$ cat config.mk
export PLATFORM = asap7
export DESIGN_NAME = pipeline_ctrl
export DESIGN_NICKNAME = d
export VERILOG_FILES = /design/src/rtl/pipeline_ctrl.sv
export SDC_FILE = /design/constraint.sdc
export NUM_CORES = 1
export LEC_CHECK = 0
export BUFFER_PORTS_ARGS = -buffer_cell BUFx2_ASAP7_75t_R
export CORE_MARGIN = 1
export CORE_UTILIZATION = 36
export CORNER = TC
export DETAILED_ROUTE_END_ITERATION = 7
export GPL_ROUTABILITY_DRIVEN = 0
export RECOVER_POWER = 50
export REMOVE_ABC_BUFFERS = 1
export SYNTH_ARGS = -nofsm -noshare
export SYNTH_HDL_FRONTEND = slang
export SYNTH_SLANG_ARGS = --single-unit
$ cat constraint.sdc
# times in ps, capacitances in fF
create_clock -name clk -period 380 [get_ports clk]
set_input_delay 38 -clock clk [delete_from_list [all_inputs] [get_ports clk]]
set_output_delay 38 -clock clk [all_outputs]
set_load 0.5 [all_outputs]
$ cat src/rtl/pipeline_ctrl.sv
// pipeline_ctrl: sequencing controller for the 5-stage core.
// Generates load enables and clear-to-bubble flushes for the PC and the
// IF/ID, ID/EX, EX/MEM, MEM/WB registers. Resolves load-use hazards,
// taken-branch redirects, data-memory wait states (with timeout) and debug
// halt, and counts cycles in which the PC is held.
module pipeline_ctrl #(
    parameter int unsigned MEM_TIMEOUT = 255  // 1..65535 MEMWAIT cycles
) (
    input  logic        clk,
    input  logic        rst,
    input  logic [4:0]  idRs1,
    input  logic [4:0]  idRs2,
    input  logic        idUsesRs1,
    input  logic        idUsesRs2,
    input  logic [4:0]  exRd,
    input  logic        exMemRead,
    input  logic        exBranchTaken,
    input  logic        memReq,
    input  logic        memReady,
    input  logic        haltReq,
    output logic        pcEn,
    output logic        ifidEn,
    output logic        idexEn,
    output logic        exmemEn,
    output logic        memwbEn,
    output logic        ifidFlush,
    output logic        idexFlush,
    output logic        exmemFlush,
    output logic        memwbFlush,
    output logic        halted,
    output logic        busError,
    output logic [31:0] stallCycles
);

    typedef enum logic [1:0] {
        RUN     = 2'd0,
        MEMWAIT = 2'd1,
        HALT    = 2'd2
    } state_e;

    // Per-register load enables, MSB = PC side of the pipe.
    typedef struct packed {
        logic pc;
        logic ifid;
        logic idex;
        logic exmem;
        logic memwb;
    } en_t;

    // Clear-to-bubble controls; the PC has no flush.
    typedef struct packed {
        logic ifid;
        logic idex;
        logic exmem;
        logic memwb;
    } flush_t;

    localparam logic [16:0] TIMEOUT_L = 17'(MEM_TIMEOUT);
    localparam en_t    EN_ALL   = 5'b11111;
    localparam en_t    EN_NONE  = 5'b00000;
    // Memory wait: everything upstream of MEM holds; MEM/WB gets a bubble
    // so the instruction in WB is not written back twice.
    localparam en_t    EN_MWAIT = 5'b00001;
    localparam flush_t FL_NONE  = 4'b0000;

    state_e      state_q, state_d;
    logic [15:0] wait_cnt_q, wait_cnt_d;
    logic        bus_err_q, bus_err_d;
    logic [31:0] stall_q;

    en_t         en;
    flush_t      fl;

    logic        load_use;
    logic        mem_stall;
    logic [16:0] wait_next;
    logic        wait_timeout;

    // Hazard and wait detection from the current stage contents.
    always_comb begin
        load_use  = exMemRead && (exRd != 5'd0) &&
                    ((idUsesRs1 && (idRs1 == exRd)) ||
                     (idUsesRs2 && (idRs2 == exRd)));
        mem_stall = memReq && !memReady;
        // Counter value after this MEMWAIT cycle; timeout when it reaches the limit.
        wait_next    = {1'b0, wait_cnt_q} + 17'd1;
        wait_timeout = (wait_next == TIMEOUT_L);
    end

    // Next-state and Mealy output logic; priority in RUN is wait > branch > load-use.
    always_comb begin
        state_d    = state_q;
        wait_cnt_d = wait_cnt_q;
        bus_err_d  = bus_err_q;
        en         = EN_NONE;
        fl         = FL_NONE;
        halted     = 1'b0;

        if (rst) begin
            state_d    = RUN;
            wait_cnt_d = 16'd0;
            bus_err_d  = 1'b0;
        end else begin
            unique case (state_q)
                RUN: begin
                    en = EN_ALL;
                    if (mem_stall) begin
                        // EX is frozen, so branch / load-use get another look later.
                        en         = EN_MWAIT;
                        fl.memwb   = 1'b1;
                        state_d    = MEMWAIT;
                        wait_cnt_d = 16'd0;
                    end else begin
                        if (exBranchTaken) begin
                            // The ID instruction is on the wrong path, so any
                            // load-use stall on it is moot; PC takes the target.
                            fl.ifid = 1'b1;
                            fl.idex = 1'b1;
                        end else if (load_use) begin
                            en.pc   = 1'b0;
                            en.ifid = 1'b0;
                            fl.idex = 1'b1;
                        end
                        if (haltReq) begin
                            state_d = HALT;
                        end
                    end
                end

                MEMWAIT: begin
                    en         = EN_MWAIT;
                    fl.memwb   = 1'b1;
                    wait_cnt_d = wait_next[15:0];
                    if (memReady) begin
                        // Access completes this cycle; let it write back.
                        en       = EN_ALL;
                        fl.memwb = 1'b0;
                        state_d  = RUN;
                    end else if (!memReq) begin
                        // Request vanished without completion: recover to RUN.
                        state_d = RUN;
                    end else if (wait_timeout) begin
                        // Abandon the access and let the pipe move on.
                        en        = EN_ALL;
                        fl.memwb  = 1'b0;
                        bus_err_d = 1'b1;
                        state_d   = RUN;
                    end
                end

                HALT: begin
                    halted = 1'b1;
                    if (!haltReq) begin
                        state_d = RUN;
                    end
                end

                default: begin
                    state_d = RUN;
                end
            endcase
        end
    end

    // State, wait counter and sticky bus error registers.
    always_ff @(posedge clk) begin
        if (rst) begin
            state_q    <= RUN;
            wait_cnt_q <= 16'd0;
            bus_err_q  <= 1'b0;
        end else begin
            state_q    <= state_d;
            wait_cnt_q <= wait_cnt_d;
            bus_err_q  <= bus_err_d;
        end
    end

    // Stall-cycle counter: counts cycles with the PC held, wraps naturally.
    always_ff @(posedge clk) begin
        if (rst) begin
            stall_q <= 32'd0;
        end else if (!en.pc) begin
            stall_q <= stall_q + 32'd1;
        end
    end

    assign pcEn        = en.pc;
    assign ifidEn      = en.ifid;
    assign idexEn      = en.idex;
    assign exmemEn     = en.exmem;
    assign memwbEn     = en.memwb;
    assign ifidFlush   = fl.ifid;
    assign idexFlush   = fl.idex;
    assign exmemFlush  = fl.exmem;
    assign memwbFlush  = fl.memwb;
    assign busError    = bus_err_q;
    assign stallCycles = stall_q;

endmodule

==> impl_results.md, run 1 <==
- CP peak stage delay: 61 ps
- Syn. warnings: 1
- Drt total wl: 861 um
- Setup ws final: -36.5 ps
- Slew @ Worst Pin: 139 ps
- Worst Hold Depth: 3
- Sw power: 77.7 uW
- Core area: 117 um2
- Crit-path leading delay family: simple AND/OR/NAND/NOR gates
- WHS Endpoint: state_q[1]
- Mapped Area: 42.9 um2
- Synth area leader: DFFHQNx1
- Critical Path End Type: primary output
- # nets final: 489
- Fin crit period: 416 ps
- R2r worst-path depth: 8
- Fin Setup TNS: -178 ps
- Routed wire per std cell: 1.58 um
- Critical-path cell list: OR4x2 > OR3x1 > AO22x2 > OA211x2 > BUFx6f > AND4x1 > AOI211x1 > AND2x2 > BUFx3
- Commonest non-fill, non-tap cell in the layout: BUFx2
- DP HPWL: 661 um
- 1st-pass router iterations: 3
- Lkg Pwr: 58.8 nW
- Yosys top cell area share: 34.7%
- Final Hold Viols: 0
- Status: finished with violations
- Synth Register Bits: 51
- Worst-path maximum fanout: 6
- Final period util: 110%
- Hold crit path type: input pin to flip-flop
- CTS clk-pin slew, worst paths: 29 ps
- Count of final max-slew check failures: 0
- Ranking of synthesized cells by area: DFFHQNx1 (35%), OR3x1 (5.7%), OA211x2 (5.4%), OAI21x1 (5.4%), INVx1 (5.4%)
- Sink Count: 51
- Clk Latency, worst-skew pair: 60 ps
- Combinational share of power: 14.5%
- Post-layout util: 47.4%
- WS Path Type: flip-flop to primary output
- HP Start: haltReq
- Clk pwr share: 35.1%
- Port bufs: 65
- Most frequent cells in the layout: BUFx2 (76), INVx1 (53), DFFHQNx1 (50)
- R2R setup slack: -6 ps
- # setup viols final: 6
- H-tree levels: 2
- Vias in the first global route: 3331
- Unrepaired setup endpoints after global routing: true
- Required @ worst endpoint: 342 ps
- Reg2reg end: stallCycles[29]
- R2r startpoint: stallCycles[4]
- Ant. Diodes: 0
- Total power: 318 uW
- Grt total ovfl: 0
- Die width: 12.9 um
- Crit path max-delay cell type: OR4x2
- Max-cap violations: 0
- Initial Util: 36.6%
- Largest net degree at the start of global routing: 42
- Root Driver: BUFx4
- CTS tree: built
- Area grow syn2layout: 29.6%
- Cts bufs inserted: 5
- Antenna viol nets, final: 0
- Final Skew: 4.14 ps
- Vias/cell: 6.29
- Failing checks: negative setup slack
- Die Area: 167 um2
- Max clock buf depth: 2
- Residual DRC: 0
- IO Count: 67
- Drt initial violations: 86
- Internal power: 240 uW
- Syn Area/Cell: 0.121 um2
- Global router's overall resource usage: 6.29%
- Sequential-to-total area share from yosys stat: 34.7%
- Hold_ws: 9.67 ps
- Arrival time at the worst endpoint: 378 ps
- Max IR drop VDD: 2.87 mV
- Slew HR: 56.6%
- CP bufs+invs: 2
- Critical Path Stages: 9
- Routed via count: 3433
- Netlist cell types: 25
- Die H: 12.9 um
- Share of layout cells above drive strength 1: 47.9%
- Startpoint Class: flip-flop
- Synth Instances: 353
- Post-route insts no fill: 546
- Net Sw Frac: 24.4%
- Seq pwr share: 50.4%
- PD cells: 5720 nW/um2
- Dpl cells: 527
- Site row count: 40
- Global-route wire length before repair: 1.40 mm
- Fmax: 2.40 GHz
- Critical Path Start: wait_cnt_q[6]
-- worst max-delay path by stage --
| stage | end | slack [ps] |
|---|---|---|
| final | memwbFlush | -36 |
| after global routing | memwbFlush | -53 |
| after CTS | memwbFlush | -42 |
| after detailed placement | stallCycles[29] | -28 |
| after global placement | stallCycles[29] | -25 |
| after floorplan | stallCycles[30] | -60 |
-- kinds of logic after synthesis --
group | synth area share, %
DFF | 34.7
buffers and inverters | 8.64
xor gates and xnor gates | 5.24
other | 0.102
and+or+nand+nor | 29.0
AOI/OAI and AO/OA | 22.3
-- power groups by stage --
stage               logic, mW  registers, mW  clock network [mW]
floorplan              0.0241          0.168                   0
global placement       0.0423          0.167                   0
CTS                    0.0455          0.160               0.113
finish                 0.0461          0.160               0.112
detailed placement     0.0427          0.167                   0
global route           0.0484          0.160               0.118
-- cells in the mapped netlist --
master    count
AND2x2       17
AND3x1       15
AND4x1        8
AO21x1        8
AO22x1        1
AOI211x1      1
AOI21x1       7
BUFx2        19
DFFHQNx1     51
INVx1        53
NAND2x1      12
NOR2x1       12
NOR3x1        4
NOR3x2        1
OA211x2      20
OA21x2       21
OA31x2        1
OAI21x1      20
OAI22x1       5
OR2x2        12
OR3x1        28
OR4x1        19
OR5x1         3
TIELOx1       1
XNOR2x2      14
-- area by class of cell --
class / count / area, um2
clock buffer: 7 / 1.06
clock inverter: 1 / 0.102
fill: 631 / 61.7
inverter: 53 / 2.32
multi-input combinational: 229 / 24.6
sequential: 51 / 14.9
tap: 80 / 2.33
tie: 1 / 0.0437
timing repair buffer: 124 / 10.3
-- state kept, by name, indices dropped and copies added, names as in the netlist --
register and flops:
stallCycles 32, state_q 2, busError 1, wait_cnt_q 16
-- layer usage --
layer	wire length [um]	GRT usage, %	vias up	share of wire [%]
M7	0	0	-	0
M6	0	0	0	0
M5	32	1.69	0	3.7
M4	68	2.21	45	7.9
M3	421	13.1	153	49
M2	339	13.6	1805	39
M1	-	-	1430	-
-- metrics by stage --
stage,instance area [um2],setup slack [ps]
3_3_place_gp,53.0,-24.6
2_1_floorplan,41.5,-60.1
6_report,55.6,-36.5
5_1_grt,55.6,-52.7
3_5_place_dp,53.0,-28.1
4_1_cts,55.2,-41.7
-- what timing repair did --
action / CTS / global route
pin swaps: 18 / 7
endpoints found under the setup margin: 15 / 32
setup buffers: 5 / 5
resized for setup: 17 / 5
hold buffers: 1 / 0
gates cloned: 0 / 1
endpoints found under the hold margin: 1 / 0
-- worst min-delay path, delay by kind of cell --
family / cells / cell delay [ps]
buffers and inverters: 2 / 32
AND/OR/NAND/NOR: 1 / 16
(Power assumes the default switching activity.)
==> run 2: changes to the inputs <==
REMOVE_ABC_BUFFERS = default   (was 1)
==> impl_results.md, run 2 (synthesis results as in run 1) <==
- Post-route cell area: 56.3 um2 (was 55.6 um2)
- Crit-path leading delay family: compound AO/OA/AOI/OAI gates (was simple AND/OR/NAND/NOR gates)
- Post-DP Area: 53.7 um2 (was 53.0 um2)
- Routed via count: 3374 (was 3433)
- Global-route wire length before repair: 1.49 mm (was 1.40 mm)
- Fin Setup TNS: -657 ps (was -178 ps)
- Grt total ovfl: 0 (unchanged)
- Ant. Diodes: 0 (unchanged)
- CP bufs+invs: 3 (was 2)
- Max IR drop VDD: 3.30 mV (was 2.87 mV)
- Fin crit period: 426 ps (was 416 ps)
- Drt initial violations: 46 (was 86)
- Dpl cells: 530 (was 527)
- Antenna viol nets, final: 0 (unchanged)
- Lkg Pwr: 60.0 nW (was 58.8 nW)
- Final Hold Viols: 0 (unchanged)
- # nets final: 489 (unchanged)
- Flip-flop count of the largest register after layout: 32 (unchanged)
- Unrepaired setup endpoints after global routing: true (unchanged)
- Vias in the first global route: 3367 (was 3331)
- DP HPWL: 696 um (was 661 um)
- Register area: 14.9 um2 (unchanged)
- 1st-pass router iterations: 2 (was 3)
- WS Path Type: flip-flop to primary output (unchanged)
- Routed wire per std cell: 1.60 um (was 1.58 um)
- Share of layout cells above drive strength 1: 48.7% (was 47.9%)
- Count of final max-slew check failures: 0 (unchanged)
- Wire length on M4: 82 um (was 68 um)
- Vias/cell: 6.18 (was 6.29)
- Drt total wl: 876 um (was 861 um)
- Max clock buf depth: 2 (unchanged)
- Final Skew: 4.89 ps (was 4.14 ps)
- Setup ws final: -46.1 ps (was -36.5 ps)
- Die Area: 167 um2 (unchanged)
- M3 Routed Length: 422 um (was 421 um)
- Critical Path Stages: 10 (was 9)
- Max-cap violations: 0 (unchanged)
- Hold crit path type: input pin to flip-flop (unchanged)
- Critical Path End Type: primary output (unchanged)
- IO Count: 67 (unchanged)
- PD cells: 5520 nW/um2 (was 5720 nW/um2)
- Cts bufs inserted: 5 (unchanged)
- Post-route insts no fill: 546 (unchanged)
- R2r worst-path depth: 12 (was 8)
- Critical-path cell list: OR4x1 > BUFx6f > OA31x2 > OA211x2 > OA211x2 > BUFx6f > AND4x1 > AOI211x1 > NOR2x1 > BUFx2 (was OR4x2 > OR3x1 > AO22x2 > OA211x2 > BUFx6f > AND4x1 > AOI211x1 > AND2x2 > BUFx3)
- Startpoint Class: flip-flop (unchanged)
- R2R setup slack: -30 ps (was -6 ps)
- Multi-input gate area: 24.8 um2 (was 24.6 um2)
- Die H: 12.9 um (unchanged)
- R2r startpoint: wait_cnt_q[6] (was stallCycles[4])
- Post-layout util: 48.0% (was 47.4%)
- H-tree levels: 2 (unchanged)
- Area grow syn2layout: 31.2% (was 29.6%)
- # setup viols final: 27 (was 6)
- Routed length on M2: 355 um (was 339 um)
- Crit path max-delay cell type: DFFHQNx1 (was OR4x2)
- Most frequent cells in the layout: BUFx2 (75), INVx1 (53), DFFHQNx1 (50) (was BUFx2 (76), INVx1 (53), DFFHQNx1 (50))
- Residual DRC: 0 (unchanged)
- Required @ worst endpoint: 342 ps (about the same)
- Clk Latency, worst-skew pair: 59 ps (was 60 ps)
- Highest Signal Layer: M5 (unchanged)
- Slew HR: 69.1% (was 56.6%)
- Fill cells: 633 (was 631)
- Commonest non-fill, non-tap cell in the layout: BUFx2 (unchanged)
- Final period util: 112% (was 110%)
- Core area: 117 um2 (unchanged)
- Arrival time at the worst endpoint: 388 ps (was 378 ps)
- Site row count: 40 (unchanged)
- Global router's overall resource usage: 6.66% (was 6.29%)
- Initial Util: 36.6% (unchanged)
- Fmax: 2.35 GHz (was 2.40 GHz)
- Reg2reg end: stallCycles[17] (was stallCycles[29])
- Failing checks: negative setup slack (unchanged)
- CP peak stage delay: 58 ps (was 61 ps)
- Sink Count: 51 (unchanged)
- Worst-path maximum fanout: 7 (was 6)
- Largest net degree at the start of global routing: 18 (was 42)
- Status: finished with violations (unchanged)
- Port bufs: 65 (unchanged)
- Critical Path Start: wait_cnt_q[6] (unchanged)
- Critical path endpoint: exmemEn (was memwbFlush)
- Slew @ Worst Pin: 99.0 ps (was 139 ps)
- Root Driver: BUFx4 (unchanged)
- Syn_nets: 377
- CTS tree: built (unchanged)
- CTS clk-pin slew, worst paths: 29 ps (about the same)
- Die width: 12.9 um (unchanged)
## run 2: area by class of cell
class | instances | share of cell area (%)
clock buffers | 7 | 1.63
clock inverters | 1 | 0.207
inverters | 53 | 4.12
multi-input cells | 229 | 44.1
flip-flops and latches | 51 | 26.5
well taps | 80 | 4.15
tie cells | 1 | 0.0777
repair buffers | 124 | 19.3
## run 2: timing repair
item | in CTS | in global routing
gates cloned | 0 | 1
setup buffers | 5 | 3
endpoints found under the hold margin | 1 | 0
gates resized for setup | 13 | 12
endpoints found under the setup margin | 15 | 34
pin swaps | 8 | 9
hold buffers | 1 | 0
## run 2: power by group
part	switching [mW]	internal (mW)
clock network	0.0534	0.0479
logic	0.0226	0.0262
registers	0.000945	0.159
total	0.0769	0.234
## run 2: per-layer routing
| layer | up-vias | track usage (%) |
|---|---|---|
| M7 | - | 0 |
| M6 | 0 | 0 |
| M5 | 0 | 1.24 |
| M4 | 29 | 2.98 |
| M3 | 148 | 13.5 |
| M2 | 1768 | 14.7 |
| M1 | 1429 | - |
## run 2: worst min-delay path by stage
stage                  from          to  slack, ps  cells past startpoint
global placement    haltReq  state_q[1]         59                      2
global route        haltReq  state_q[1]          5                      3
CTS                 haltReq  state_q[1]          7                      3
detailed placement  haltReq  state_q[1]         59                      2
floorplan           haltReq  state_q[1]         42                      1
finish              haltReq  state_q[1]          8                      3
## run 2: worst reg2reg max path: cells and delay by family (launching register included)
family                    cells  stage delay (ps)
and+or+nand+nor               4              132
buffers and inverters         4               77
DFF                           1               58
xor gates and xnor gates      1               34
AOI/OAI and AO/OA             3               99
## run 2: per-stage QoR
step | total power, mW | setup slack [ps] | hold slack [ps]
after floorplan | 0.197 | -41.1 | 41.6
after global placement | 0.210 | -1.14 | 59.0
after detailed placement | 0.211 | -8.74 | 58.9
after CTS | 0.309 | -48.2 | 7.36
after global routing | 0.319 | -59.3 | 5.40
final | 0.311 | -46.1 | 7.72
